`src/rtl/nv_nvdla_cdma_single_reg_param.sv`:
```
// ---------------------------------------------------------------------------
// nv_nvdla_cdma_single_reg_param
//
// Parametrised CDMA single (non-shadowed) register bank. Holds the arbiter
// weights per DMA channel, the write-mem-bubble weight, the ping-pong
// producer pointer over NUM_GROUPS register groups, and a sticky W1C
// interrupt status with mask driving a registered interrupt. Reads are
// registered (one cycle latency).
//
// Ports
//   nvdla_core_clk  in   core clock
//   nvdla_core_rst  in   asynchronous reset, active high
//   reg_offset      in   [11:0] register byte offset
//   reg_wr_data     in   [31:0] write data
//   reg_wr_en       in   write strobe, one cycle per write
//   reg_rd_en       in   read strobe, one cycle per read
//   reg_rd_data     out  [31:0] read data, valid with reg_rd_valid
//   reg_rd_valid    out  read-data strobe
//   arb_weight      out  [NUM_CH*WGT_W-1:0] channel k weight at [k*WGT_W +: WGT_W]
//   arb_wmb         out  [WGT_W-1:0] write-mem-bubble weight
//   producer        out  [PTR_W-1:0] group software is programming
//   consumer        in   [PTR_W-1:0] group hardware is executing
//   status          in   [2*NUM_GROUPS-1:0] group g status at [2g +: 2]
//   flush_done      in   CBUF flush complete (level)
//   intr            out  masked interrupt
//
// Register map (unused bits read 0, unknown offsets read 0 / ignore writes)
//   0x000 STATUS       RO  status
//   0x004 POINTER      producer [PTR_W-1:0] RW, consumer [16 +: PTR_W] RO
//   0x008 ARB0         weight ch0 [WGT_W-1:0], wmb [16 +: WGT_W]
//   0x00C FLUSH        RO  flush_done [0]
//   0x010 INTR_STATUS  W1C [0] flush rise, [1] producer write rejected
//   0x014 INTR_MASK    RW  [1:0]
//   0x020+4*(k-1)      ARBk weight, k = 1..NUM_CH-1
// ---------------------------------------------------------------------------
module nv_nvdla_cdma_single_reg_param #(
    parameter int               NUM_GROUPS = 2,
    parameter int               NUM_CH     = 1,
    parameter int               WGT_W      = 4,
    parameter logic [WGT_W-1:0] WGT_RST    = WGT_W'(4'hF),
    parameter logic [WGT_W-1:0] WMB_RST    = WGT_W'(4'h3),
    parameter int               PTR_W      = (NUM_GROUPS > 1) ? $clog2(NUM_GROUPS) : 1
) (
    input  logic                      nvdla_core_clk,
    input  logic                      nvdla_core_rst,
    input  logic [11:0]               reg_offset,
    input  logic [31:0]               reg_wr_data,
    input  logic                      reg_wr_en,
    input  logic                      reg_rd_en,
    output logic [31:0]               reg_rd_data,
    output logic                      reg_rd_valid,
    output logic [NUM_CH*WGT_W-1:0]   arb_weight,
    output logic [WGT_W-1:0]          arb_wmb,
    output logic [PTR_W-1:0]          producer,
    input  logic [PTR_W-1:0]          consumer,
    input  logic [2*NUM_GROUPS-1:0]   status,
    input  logic                      flush_done,
    output logic                      intr
);

    // Byte offset of the extra-channel weight register for channel k (k >= 1).
    function automatic logic [11:0] arb_off(input int k);
        arb_off = 12'(32'h0000_0020 + 32'(4 * (k - 1)));
    endfunction

    logic [NUM_CH*WGT_W-1:0] arb_weight_r;
    logic [WGT_W-1:0]        arb_wmb_r;
    logic [PTR_W-1:0]        producer_r;
    logic [1:0]              intr_status_r;
    logic [1:0]              intr_mask_r;
    logic                    intr_r;
    logic                    flush_done_d_r;
    logic [31:0]             reg_rd_data_r;
    logic                    reg_rd_valid_r;

    logic                    wr_pointer_s;
    logic                    wr_arb0_s;
    logic                    wr_istat_s;
    logic                    wr_imask_s;
    logic                    prod_ok_s;
    logic                    flush_rise_s;
    logic [1:0]              intr_set_s;
    logic [1:0]              intr_clr_s;
    logic [1:0]              intr_status_nxt_s;
    logic [WGT_W-1:0]        arbk_data_s;
    logic [31:0]             rd_mux_s;
    logic                    unused_wr_data_s;

    // Upper write-data bits have no destination in any register.
    assign unused_wr_data_s = &{1'b0, reg_wr_data};

    // Write decode, producer range check and interrupt status next state.
    always_comb begin
        wr_pointer_s = reg_wr_en & (reg_offset == 12'h004);
        wr_arb0_s    = reg_wr_en & (reg_offset == 12'h008);
        wr_istat_s   = reg_wr_en & (reg_offset == 12'h010);
        wr_imask_s   = reg_wr_en & (reg_offset == 12'h014);
        prod_ok_s    = (reg_wr_data[15:0] < 16'(NUM_GROUPS));
        // flush_done_d resets to 1 so a level already high at reset is no edge
        flush_rise_s = flush_done & ~flush_done_d_r;
        intr_set_s   = {wr_pointer_s & ~prod_ok_s, flush_rise_s};
        if (wr_istat_s) begin
            intr_clr_s = reg_wr_data[1:0];
        end else begin
            intr_clr_s = 2'b00;
        end
        // A set event in the same cycle as its clear wins
        intr_status_nxt_s = (intr_status_r & ~intr_clr_s) | intr_set_s;
    end

    // Weight of the addressed extra channel (zero when no channel matches).
    always_comb begin
        arbk_data_s = {WGT_W{1'b0}};
        for (int k = 1; k < NUM_CH; k++) begin
            arbk_data_s = arbk_data_s |
                ({WGT_W{reg_offset == arb_off(k)}} & arb_weight_r[k*WGT_W +: WGT_W]);
        end
    end

    // Read-data selection from pre-write register contents.
    always_comb begin
        rd_mux_s = 32'h0000_0000;
        case (reg_offset)
            12'h000: rd_mux_s[2*NUM_GROUPS-1:0] = status;
            12'h004: begin
                rd_mux_s[PTR_W-1:0]   = producer_r;
                rd_mux_s[16 +: PTR_W] = consumer;
            end
            12'h008: begin
                rd_mux_s[WGT_W-1:0]   = arb_weight_r[WGT_W-1:0];
                rd_mux_s[16 +: WGT_W] = arb_wmb_r;
            end
            12'h00C: rd_mux_s[0]   = flush_done;
            12'h010: rd_mux_s[1:0] = intr_status_r;
            12'h014: rd_mux_s[1:0] = intr_mask_r;
            default: rd_mux_s[WGT_W-1:0] = arbk_data_s;
        endcase
    end

    // Arbiter weights and write-mem-bubble weight.
    always_ff @(posedge nvdla_core_clk or posedge nvdla_core_rst) begin
        if (nvdla_core_rst) begin
            arb_weight_r <= {NUM_CH{WGT_RST}};
            arb_wmb_r    <= WMB_RST;
        end else begin
            if (wr_arb0_s) begin
                arb_weight_r[WGT_W-1:0] <= reg_wr_data[WGT_W-1:0];
                arb_wmb_r               <= reg_wr_data[16 +: WGT_W];
            end
            for (int k = 1; k < NUM_CH; k++) begin
                if (reg_wr_en && (reg_offset == arb_off(k))) begin
                    arb_weight_r[k*WGT_W +: WGT_W] <= reg_wr_data[WGT_W-1:0];
                end
            end
        end
    end

    // Producer pointer: out-of-range writes are dropped and flagged.
    always_ff @(posedge nvdla_core_clk or posedge nvdla_core_rst) begin
        if (nvdla_core_rst) begin
            producer_r <= {PTR_W{1'b0}};
        end else if (wr_pointer_s && prod_ok_s) begin
            producer_r <= reg_wr_data[PTR_W-1:0];
        end
    end

    // Interrupt status, mask, flush edge history and registered interrupt.
    always_ff @(posedge nvdla_core_clk or posedge nvdla_core_rst) begin
        if (nvdla_core_rst) begin
            intr_status_r  <= 2'b00;
            intr_mask_r    <= 2'b00;
            intr_r         <= 1'b0;
            flush_done_d_r <= 1'b1;
        end else begin
            intr_status_r  <= intr_status_nxt_s;
            flush_done_d_r <= flush_done;
            intr_r         <= |(intr_status_r & intr_mask_r);
            if (wr_imask_s) begin
                intr_mask_r <= reg_wr_data[1:0];
            end
        end
    end

    // Registered read path; data holds between reads.
    always_ff @(posedge nvdla_core_clk or posedge nvdla_core_rst) begin
        if (nvdla_core_rst) begin
            reg_rd_data_r  <= 32'h0000_0000;
            reg_rd_valid_r <= 1'b0;
        end else begin
            reg_rd_valid_r <= reg_rd_en;
            if (reg_rd_en) begin
                reg_rd_data_r <= rd_mux_s;
            end
        end
    end

    assign reg_rd_data  = reg_rd_data_r;
    assign reg_rd_valid = reg_rd_valid_r;
    assign arb_weight   = arb_weight_r;
    assign arb_wmb      = arb_wmb_r;
    assign producer     = producer_r;
    assign intr         = intr_r;

endmodule

```
`config.mk`:
```
export PLATFORM = ihp-sg13g2
export DESIGN_NAME = nv_nvdla_cdma_single_reg_param
export DESIGN_NICKNAME = d
export VERILOG_FILES = /design/src/rtl/nv_nvdla_cdma_single_reg_param.sv
export SDC_FILE = /design/constraint.sdc
export NUM_CORES = 1
export LEC_CHECK = 0
export ABC_AREA = 1
export ABC_CLOCK_PERIOD_IN_PS = 1300
export BUFFER_PORTS_ARGS = -buffer_cell sg13g2_buf_2
export CORE_MARGIN = 20
export CORE_UTILIZATION = 44
export DETAILED_ROUTE_END_ITERATION = 8
export GPL_ROUTABILITY_DRIVEN = 0
export PLACE_DENSITY = 0.94
export SLEW_MARGIN = 10
export SYNTH_ARGS = -nofsm -noshare
export SYNTH_HDL_FRONTEND = slang
export SYNTH_SLANG_ARGS = --single-unit
```
`constraint.sdc`:
```
create_clock -name nvdla_core_clk -period 1.3 [get_ports nvdla_core_clk]
set_input_delay 0.26 -clock nvdla_core_clk [delete_from_list [all_inputs] [get_ports nvdla_core_clk]]
set_output_delay 0.26 -clock nvdla_core_clk [all_outputs]
set_load 0.02 [all_outputs]
```
==> results of run 1 <==
area by class of cell:
type | count | area [um2]
Fill cell | 257 | 1961
Tie cell | 24 | 174.2
Clock buffer | 5 | 72.58
Sequential cell | 24 | 1176
Multi-Input combinational cell | 96 | 831.0
Inverter | 24 | 130.6
Timing Repair Buffer | 70 | 618.7
registers in the layout, summed over array words and instances, names as in the netlist:
register,flops
producer,1
intr,1
arb_weight,4
intr_mask_r,2
reg_rd_valid,1
flush_done_d_r,1
reg_rd_data,8
intr_status_r,2
arb_wmb,4
worst max-delay path by stage:
stage / slack [ns] / end
5_1_grt: 0.20 / producer
6_report: 0.31 / reg_rd_data[16]
3_5_place_dp: 0.13 / producer
4_1_cts: 0.31 / reg_rd_data[16]
2_1_floorplan: 0.18 / arb_wmb[3]
3_3_place_gp: 0.16 / arb_wmb[1]
report_power, final:
group          switching [uW]  internal, uW  total, uW
logic                    83.6          50.6        134
registers                4.21          1000       1010
clock network             146           142        288
total                     234          1200       1430
layout by cell type (no fill, tap or decap):
| cell type | count |
|---|---|
| nand2b_1 | 1 |
| buf_1 | 9 |
| nor2_1 | 13 |
| tielo | 24 |
| inv_1 | 24 |
| and2_1 | 2 |
| o21ai_1 | 20 |
| nand3_1 | 13 |
| nor3_2 | 1 |
| dfrbpq_1 | 24 |
| nand2_2 | 3 |
| nor4_1 | 3 |
| nand2_1 | 24 |
| nor2b_1 | 2 |
| nand3b_1 | 1 |
| a21oi_1 | 8 |
| buf_2 | 61 |
| buf_4 | 5 |
| nor2_2 | 3 |
| nor3_1 | 2 |
cell usage after synthesis:
cell       n
nand2_2    3
nand2b_1   1
tielo      1
nor3_2     1
a21oi_1    8
buf_8      2
nand2_1   24
nor2b_1    2
nand3_1   13
and2_1     2
nor4_1     3
nor2_1    13
o21ai_1   20
buf_1     25
nor3_1     2
dfrbpq_1  24
inv_1     24
nand3b_1   1
nor2_2     3
layer usage:
layer   track usage  part of all wire  vias to the layer above  routed length (um)
Metal2       0.1482              0.52                      478                2865
Metal4            0             0.011                        0                  63
Metal5            0                 0                        -                   0
Metal1            -                 -                      661                   -
Metal3      0.09874              0.47                       16                2602
through the flow:
step	setup slack [ns]	util	area, um2	total power (uW)	hold WS [ns]
CTS	0.3149	0.6049	3003	1432	0.1996
floorplan	0.1796	-	2540	1099	0.2668
detailed placement	0.1278	0.5903	2930	1151	0.2817
global route	0.2047	0.6049	3003	1475	0.1968
finish	0.3133	0.6049	3003	1430	0.1991
global placement	0.1604	0.5903	2930	1147	0.2695
kinds of logic (layout without fill, tap and decap cells):
family                 Yosys count  count (layout)  share of synthesized area
AOI/OAI and AO/OA               28              28                     0.1070
buffers and inverters           51              99                     0.1514
DFF                             24              24                     0.4954
other                            1              24                   0.003058
and+or+nand+nor                 68              68                     0.2431
==> results by group, run 1 <==
Yosys
  – Post-Synthesis Cells: 172
  – Sequential-to-total area share from yosys stat: 0.4954
  – Yosys Warn Count: 1
  – Syn Area/Cell: 13.80 um2
  – Yosys reg bits: 24
  – Top-area cell type share of the netlist area: 0.4954
  – Post-Syn Area: 0.002373 mm2
  – Synth top area cells: dfrbpq_1 (50%), buf_1 (7.6%), o21ai_1 (7.6%)
  – Netlist cell types: 19
  – Area leader, netlist: dfrbpq_1

Worst setup path
  – Worst path most repeated cell: a21oi_1
  – Delay of the slowest cell on the worst path: 0.15 ns
  – Critical path cell sequence: buf_2 -> inv_1 -> nand3b_1 -> nor2_1 -> and2_1 -> buf_1 -> a21oi_1 -> a21oi_1
  – Worst reg2reg path depth: 6
  – Reg2reg start: producer
  – CP startpoint: reg_offset[1]
  – Top fanout value on the critical path: 7
  – Worst r2r dst: reg_rd_data[0]
  – Crit path kind: primary input to flip-flop
  – WP data arrival: 1.05 ns
  – Setup crit start kind: primary input
  – Setup crit end kind: flip-flop
  – CP bufs+invs: 3
  – Req. time, crit path: 1.36 ns
  – Worst reg2reg setup slack: 0.59 ns
  – Stages on the worst setup path: 8
  – Crit path max-delay family: simple AND/OR/NAND/NOR gates
  – Slowest CP cell: buf_1

CTS
  – Clock Pin Slew Worst Setup and Hold Paths: 0.04 ns
  – Clock latency on the worst-skew pair: 0.19 ns
  – CTS Buffer Depth: 2
  – Root Driver: buf_4
  – Hold_buf cts: 0
  – Sink Count: 24
  – Post_cts resized: 0
  – H-tree depth: 2
  – Number of buffers created by CTS: 5
  – Postcts setup bufs: 0
  – CTS tree: built

STA
  – Crit share post-route: 0.7590
  – Final setup violation count: 0
  – Final setup TNS: 0 ns
  – Final hold viol count: 0
  – Worst-Margin Slew: 0.2581 ns
  – Slew headroom: 0.8971
  – RSZ-0062 raised after global routing: false
  – Clock Skew: 0.003648 ns
  – Max-fanout violation count: 0
  – Count of pins over their slew limit: 0
  – Fmax: 1013 MHz
  – Post-route minimum period: 0.9867 ns

Drt
  – Post-route ant nets: 0
  – Number of remaining DRC errors: 0
  – DRT iter0 DRCs: 47
  – Initial DRT Pass Iterations: 4
  – Drt wl/cell: 22.76 um
  – Detail-routed via count per cell: 4.753
  – Routed Wire Length: 5.531 mm
  – Total vias in the final route: 1155

Floorplan
  – Io pins: 97
  – Std cell rows: 18
  – Die area: 0.01287 mm2
  – Tap cells: 0
  – Die X: 113.4 um
  – Die H: 113.4 um
  – Starting Density: 0.4781
  – Core ar.: 0.004964 mm2

Placed design
  – DP HPWL: 4.704 mm
  – IO buf count: 60
  – Placed Cells: 238

Global route
  – Total Routing Usage GR: 0.06025
  – Pin count of the biggest net entering global routing: 9
  – Total gr overflow: 0
  – First-pass GRT wire length: 8.215 mm
  – Initial antenna violation count: 0
  – Vias in the first global route: 1229

Layout
  – Share of cells above drive strength 1: 0.3004
  – Antenna Cells: 0
  – Fin cells: 243
  – Area Growth Syn to Fin: 26.53%
  – Nets: 299

Hold path
  – Worst hold stages: 2
  – Min-delay worst type: primary input to flip-flop
  – Hold EP: flush_done_d_r
  – Min-delay src: flush_done

Power
  – Cell Pwr Density: 476.3 mW/mm2
  – Worst IR Drop VDD: 1.588 mV
  – LEAKAGE: 0.1399 uW

Outcome
  – Outcome: finished clean

Run
  – Max_cap viols: 0
Note: power is estimated with default switching activity, not from simulation.
==> inputs of run 2 (changes only) <==
--- a/config.mk
+++ b/config.mk
@@ -6,13 +6,13 @@
 export NUM_CORES = 1
 export LEC_CHECK = 0
 export ABC_AREA = 1
-export ABC_CLOCK_PERIOD_IN_PS = 1300
+export ABC_CLOCK_PERIOD_IN_PS = 900
 export BUFFER_PORTS_ARGS = -buffer_cell sg13g2_buf_2
 export CORE_MARGIN = 20
-export CORE_UTILIZATION = 44
+export CORE_UTILIZATION = 39
 export DETAILED_ROUTE_END_ITERATION = 8
 export GPL_ROUTABILITY_DRIVEN = 0
-export PLACE_DENSITY = 0.94
+export PLACE_DENSITY = 0.89
 export SLEW_MARGIN = 10
 export SYNTH_ARGS = -nofsm -noshare
 export SYNTH_HDL_FRONTEND = slang
==> constraint.sdc (replaced) <==
create_clock -name nvdla_core_clk -period 0.9 [get_ports nvdla_core_clk]
set_input_delay 0.18 -clock nvdla_core_clk [delete_from_list [all_inputs] [get_ports nvdla_core_clk]]
set_output_delay 0.18 -clock nvdla_core_clk [all_outputs]
set_load 0.02 [all_outputs]
==> run 2 against run 1 <==
Highest routed layer unchanged. Non-clock buffer count is 12 higher. Clock-buffer cell count did not move. Sequential power grew 45%. Worst setup slack worse by 0.27 ns. Die area rose by 8.2%. Final area grew 7.2%. Critical path depth stayed put. First-iteration DRC count up 110%. Global-route usage fell by 0.20 points. Via count up 10%. Clock skew is 0.0020 ns lower.
==> results by group, run 2 (synthesis results as in run 1) <==
CTS
  – Sink Count: 24 (unchanged)
  – Hold_buf cts: 0 (unchanged)
  – CTS tree: built (unchanged)
  – Root Driver: buf_4 (unchanged)
  – Clock latency on the worst-skew pair: 0.18 ns (was 0.19 ns)
  – Number of buffers created by CTS: 5 (unchanged)
  – Clock Pin Slew Worst Setup and Hold Paths: 0.04 ns (about the same)
  – H-tree depth: 2 (unchanged)
  – CTS Buffer Depth: 2 (unchanged)

Worst setup path
  – Top fanout value on the critical path: 8 (was 7)
  – WP data arrival: 0.91 ns (was 1.05 ns)
  – Worst reg2reg setup slack: 0.16 ns (was 0.59 ns)
  – Req. time, crit path: 0.96 ns (was 1.36 ns)
  – Crit path kind: primary input to flip-flop (unchanged)
  – Setup crit end kind: flip-flop (unchanged)
  – Setup crit start kind: primary input (unchanged)

Drt
  – Drt wl/cell: 23.18 um (was 22.76 um)
  – Routed Wire Length: 5.910 mm (was 5.531 mm)
  – Post-route ant nets: 0 (unchanged)
  – Number of remaining DRC errors: 0 (unchanged)
  – Initial DRT Pass Iterations: 4 (unchanged)
  – DRT iter0 DRCs: 97 (was 47)
  – Total vias in the final route: 1273 (was 1155)
  – Detail-routed via count per cell: 4.992 (was 4.753)

Floorplan
  – Die X: 118.0 um (was 113.4 um)
  – Die area: 0.01393 mm2 (was 0.01287 mm2)
  – Die H: 118.0 um (was 113.4 um)
  – Std cell rows: 19 (was 18)
  – Starting Density: 0.4250 (was 0.4781)
  – Tap cells: 0 (unchanged)
  – Core ar.: 0.005585 mm2 (was 0.004964 mm2)
  – Io pins: 97 (unchanged)

STA
  – Final setup violation count: 0 (unchanged)
  – Slew headroom: 0.9068 (was 0.8971)
  – Count of pins over their slew limit: 0 (unchanged)
  – Clock Skew: 0.001664 ns (was 0.003648 ns)
  – Fmax: 1167 MHz
  – Final hold viol count: 0 (unchanged)
  – RSZ-0062 raised after global routing: true (was false)
  – Crit share post-route: 0.9525
  – Max-fanout violation count: 0 (unchanged)
  – Post-route minimum period: 0.8572 ns
  – Worst-Margin Slew: 0.2337 ns (was 0.2581 ns)

Global route
  – Vias in the first global route: 1377 (was 1229)
  – Pin count of the biggest net entering global routing: 9 (unchanged)
  – First-pass GRT wire length: 8.740 mm (was 8.215 mm)
  – Initial antenna violation count: 0 (unchanged)
  – Total Routing Usage GR: 0.05824 (was 0.06025)
  – Total gr overflow: 0 (unchanged)

Power
  – LEAKAGE: 0.1635 uW (was 0.1399 uW)
  – Worst IR Drop VDD: 5.245 mV (was 1.588 mV)
  – Final Power: 2089 uW (was 1430 uW)
  – Cell Pwr Density: 648.9 mW/mm2 (was 476.3 mW/mm2)

Placed design
  – DP HPWL: 5.009 mm (was 4.704 mm)
  – IO buf count: 60 (unchanged)
  – Placed Cells: 245 (was 238)
  – Dpl cell area: 0.003026 mm2 (was 0.002930 mm2)

Layout
  – Share of cells above drive strength 1: 0.3490 (was 0.3004)
  – Nets: 311 (was 299)
  – Largest register FFs: 8 (unchanged)
  – Commonest cells after routing, fill and taps aside: buf_2 (64), tielo (24), dfrbpq_1 (24) (was buf_2 (61), inv_1 (24), nand2_1 (24), tielo (24), dfrbpq_1 (24))
  – Commonest non-fill, non-tap cell in the layout: buf_2 (unchanged)
  – Fin cells: 255 (was 243)
  – Fill cells: 324 (was 257)
  – Antenna Cells: 0 (unchanged)
  – Area Growth Syn to Fin: 35.63% (was 26.53%)
  – Final Cell Area: 0.003219 mm2 (was 0.003003 mm2)

Run
  – Max_cap viols: 0 (unchanged)

Hold path
  – Min-delay worst type: primary input to flip-flop (unchanged)

Outcome
  – Outcome: finished clean (unchanged)
-- run 2: changes by cell type in the layout (fill, tap and decap cells not counted), moves of 2 or more --
cell | previous run | this run
nor2_2 | 3 | 5
buf_8 | 0 | 3
a21oi_1 | 8 | 6
nor2_1 | 13 | 11
buf_1 | 9 | 13
buf_2 | 61 | 64
a21oi_2 | 0 | 2
-- run 2: final cells by class --
cell class,count,area [um2],area share
clock buffers,5,72.58,0.02255
inverters,24,132.5,0.04115
multi-input cells,96,858.2,0.2666
flip-flops and latches,24,1176,0.3653
tie cells,24,174.2,0.05411
repair buffers,82,805.6,0.2503
-- run 2: timing repair --
action / CTS / global route
setup endpoints to repair: 0 / 18
setup buffers: 0 / 5
resized for setup: 0 / 12
-- run 2: final timing paths --
| check | from | endpoint | cells after the start |
|---|---|---|---|
| min in group asynchronous | nvdla_core_rst | arb_wmb[3] | 2 |
| worst max-delay path | reg_offset[10] | arb_wmb[2] | 8 |
| worst min register to register | reg_rd_data[17] | reg_rd_data[17] | 2 |
| worst max register to register | producer | reg_rd_data[0] | 6 |
| worst min-delay path | flush_done | flush_done_d_r | 2 |
| max in group asynchronous | nvdla_core_rst | arb_wmb[2] | 3 |
-- run 2: critical path, cell delays in order --
cell	delay, ns
buf_16	0.06
nor2_2	0.06
nand2_2	0.06
nor3_2	0.12
and2_2	0.14
nand2_2	0.09
buf_4	0.12
o21ai_1	0.09
-- run 2: power breakdown --
group	internal (uW)	switching [uW]	total, uW
logic	93.5	127	221
registers	1450	6.00	1460
clock network	205	207	412
-- run 2: metrics by stage --
step	hold WS, ns	setup WS (ns)	TNS (ns)	utilization
after floorplan	0.2122	-0.1404	-1.243	-
after CTS	0.1210	0.05248	0	0.5549
after global routing	0.1189	-0.04340	-0.1041	0.5763
final	0.1247	0.04278	0	0.5763
after detailed placement	0.2835	-0.1436	-2.343	0.5419
after global placement	0.2697	-0.1166	-1.892	0.5419
-- run 2: layer usage --
layer | vias up | share of wire | track usage | wire length [um]
Metal3 | 18 | 0.47 | 0.09987 | 2754
Metal4 | 0 | 0.020 | 0.002048 | 119
Metal5 | - | 0 | 0 | 0
Metal2 | 569 | 0.51 | 0.1355 | 3036
Metal1 | 686 | - | - | -
==> inputs of run 3 (changes only) <==
--- a/config.mk
+++ b/config.mk
@@ -12,7 +12,7 @@
 export CORE_UTILIZATION = 39
 export DETAILED_ROUTE_END_ITERATION = 8
 export GPL_ROUTABILITY_DRIVEN = 0
-export PLACE_DENSITY = 0.89
+export PLACE_DENSITY = 0.77
 export SLEW_MARGIN = 10
 export SYNTH_ARGS = -nofsm -noshare
 export SYNTH_HDL_FRONTEND = slang
==> run 3 against run 2 <==
Hold slack worse by 0.0030 ns. Combinational power down 7%. Critical path type unchanged. Final area down 2.0%. Critical path depth up 2. Sequential share of layout area up 0.74 points. Largest power group unchanged. Maximum frequency up 0.25%. Sequential cell count unchanged. Sequential power about the same.
==> results by group, run 3 (synthesis results as in run 1) <==
Worst setup path
  – Top fanout value on the critical path: 5 (was 8)
  – Crit path kind: primary input to flip-flop (unchanged)
  – Delay of the slowest cell on the worst path: 0.12 ns (was 0.14 ns)
  – Slowest CP cell: buf_2 (was and2_2)
  – Worst reg2reg path depth: 6 (unchanged)
  – CP startpoint: reg_offset[5] (was reg_offset[10])
  – Req. time, crit path: 0.97 ns (was 0.96 ns)
  – Critical path cell sequence: buf_2 -> nor2_2 -> nand2_2 -> nor3_1 -> buf_2 -> buf_1 -> nand3_1 -> nand3_1 -> nor2_1 -> nor2_1 (was buf_16 -> nor2_2 -> nand2_2 -> nor3_2 -> and2_2 -> nand2_2 -> buf_4 -> o21ai_1)
  – Worst r2r dst: reg_rd_data[0] (unchanged)
  – CP bufs+invs: 3 (was 2)
  – Worst reg2reg setup slack: 0.17 ns (was 0.16 ns)
  – Crit path max-delay family: simple AND/OR/NAND/NOR gates (unchanged)
  – Reg2reg start: producer (unchanged)
  – WP data arrival: 0.93 ns (was 0.91 ns)
  – Setup crit start kind: primary input (unchanged)
  – Setup crit end kind: flip-flop (unchanged)

Drt
  – Detail-routed via count per cell: 4.747 (was 4.992)
  – Number of remaining DRC errors: 0 (unchanged)
  – Routed Wire Length: 5.745 mm (was 5.910 mm)
  – DRT iter0 DRCs: 59 (was 97)
  – Drt wl/cell: 22.35 um (was 23.18 um)
  – Post-route ant nets: 0 (unchanged)
  – Initial DRT Pass Iterations: 4 (unchanged)
  – DR WL Metal3: 2.653 mm (was 2.754 mm)
  – Total vias in the final route: 1220 (was 1273)
  – Metal2 WL: 2.951 mm (was 3.036 mm)
  – Max layer used: Metal4 (unchanged)
  – Routed wl Metal4: 140 um (was 119 um)

Layout
  – Register Area: 0.001176 mm2 (unchanged)
  – Share of cells above drive strength 1: 0.3307 (was 0.3490)
  – Antenna Cells: 0 (unchanged)
  – Finished Core Util: 0.5650 (was 0.5763)
  – Area of the multi-input gates: 840.1 um2 (was 858.2 um2)
  – Commonest non-fill, non-tap cell in the layout: buf_2 (unchanged)
  – Nets: 313 (was 311)
  – Area Growth Syn to Fin: 32.95% (was 35.63%)
  – Fill cells: 336 (was 324)
  – Largest register FFs: 8 (unchanged)
  – Commonest cells after routing, fill and taps aside: buf_2 (67), inv_1 (24), tielo (24), dfrbpq_1 (24), nand2_1 (23) (was buf_2 (64), tielo (24), dfrbpq_1 (24))

Floorplan
  – Std cell rows: 19 (unchanged)
  – Io pins: 97 (unchanged)
  – Die H: 118.0 um (unchanged)
  – Core ar.: 0.005585 mm2 (unchanged)
  – Die area: 0.01393 mm2 (unchanged)
  – Die X: 118.0 um (unchanged)
  – Starting Density: 0.4250 (unchanged)
  – Tap cells: 0 (unchanged)

Hold path
  – Worst hold stages: 2 (unchanged)
  – Min-delay src: flush_done (unchanged)
  – Min-delay worst type: primary input to flip-flop (unchanged)
  – Hold EP: flush_done_d_r (unchanged)

Run
  – Max_cap viols: 0 (unchanged)

STA
  – Count of pins over their slew limit: 0 (unchanged)
  – Final hold viol count: 0 (unchanged)
  – Final setup violation count: 0 (unchanged)
  – Crit share post-route: 0.9501 (was 0.9525)
  – Post-route minimum period: 0.8551 ns (was 0.8572 ns)
  – Slew headroom: 0.9437 (was 0.9068)
  – RSZ-0062 raised after global routing: true (unchanged)
  – Worst Slack Setup Final: 0.04494 ns (was 0.04278 ns)
  – Max-fanout violation count: 0 (unchanged)
  – Worst-Margin Slew: 0.1411 ns (was 0.2337 ns)
  – Clock Skew: 0.002432 ns (was 0.001664 ns)
  – Fmax: 1170 MHz (was 1167 MHz)

Global route
  – First-pass GRT wire length: 8.366 mm (was 8.740 mm)
  – Total Routing Usage GR: 0.05604 (was 0.05824)
  – Pin count of the biggest net entering global routing: 9 (unchanged)
  – Vias in the first global route: 1325 (was 1377)
  – Total gr overflow: 0 (unchanged)
  – Initial antenna violation count: 0 (unchanged)

Power
  – LEAKAGE: 0.1633 uW (was 0.1635 uW)
  – Cell Pwr Density: 657.4 mW/mm2 (was 648.9 mW/mm2)
  – Worst IR Drop VDD: 3.360 mV (was 5.245 mV)

CTS
  – Clock Pin Slew Worst Setup and Hold Paths: 0.04 ns (about the same)
  – CTS tree: built (unchanged)
  – H-tree depth: 2 (unchanged)
  – CTS Buffer Depth: 2 (unchanged)
  – Clock latency on the worst-skew pair: 0.19 ns (was 0.18 ns)
  – Sink Count: 24 (unchanged)
  – Number of buffers created by CTS: 5 (unchanged)
  – Root Driver: buf_4 (unchanged)

Placed design
  – IO buf count: 60 (unchanged)
  – Setup WS pre-CTS: -0.1649 ns (was -0.1436 ns)
  – DP HPWL: 4.933 mm (was 5.009 mm)

Outcome
  – Outcome: finished clean (unchanged)
run 3: cell types whose count changed in the layout (fill, tap and decap cells not counted), moves of 2 or more:
cell,previous run,this run
nor2_2,5,3
buf_8,3,1
a21oi_1,6,8
buf_2,64,67
nor2_1,11,13
a21oi_2,2,0
run 3: layout make-up:
cell class              count  share of cell area
tie cells                  24             0.05520
inverters                  24             0.04140
clock buffers               5             0.02300
repair buffers             84              0.2415
multi-input cells          96              0.2662
flip-flops and latches     24              0.3726
run 3: worst max path at each step:
stage / endpoint / slack, ns / cells after the start
after detailed placement: producer / -0.16 / 9
after floorplan: arb_wmb[3] / -0.14 / 9
after global routing: reg_rd_data[1] / -0.02 / 9
final: reg_rd_data[1] / 0.04 / 10
after CTS: producer / 0.03 / 9
after global placement: producer / -0.11 / 9
run 3: layer usage:
layer,GRT usage,vias up
Metal1,-,690
Metal4,0.002730,0
Metal2,0.1304,512
Metal3,0.09551,18
Metal5,0,-
run 3: repair_timing:
item / 4_1_cts / 5_1_grt
resized for setup: 0 / 6
endpoints found under the setup margin: 0 / 13
setup buffers: 0 / 4
hold buffers: 0 / 0
run 3: stage by stage:
stage	total power (uW)	setup TNS [ns]	cells	hold WS (ns)	instance area [um2]
after detailed placement	1672	-2.551	248	0.2794	3039
after CTS	2078	0	253	0.1211	3112
final	2074	0	257	0.1218	3155
after global routing	2142	-0.04702	257	0.1191	3155
after global placement	1667	-1.919	248	0.2756	3039
after floorplan	1587	-1.243	195	0.2122	2540
run 3: worst register-to-register path, delay by kind of cell, from the launching register on:
kind | cells | stage delay (ns)
AO/OA/AOI/OAI | 2 | 0.19
flip-flops | 1 | 0.20
AND/OR/NAND/NOR | 4 | 0.22
run 3: where the power goes:
group | internal (uW) | switching, uW | total [uW]
registers | 1450 | 5.63 | 1460
clock network | 205 | 209 | 414
logic | 81.4 | 123 | 205
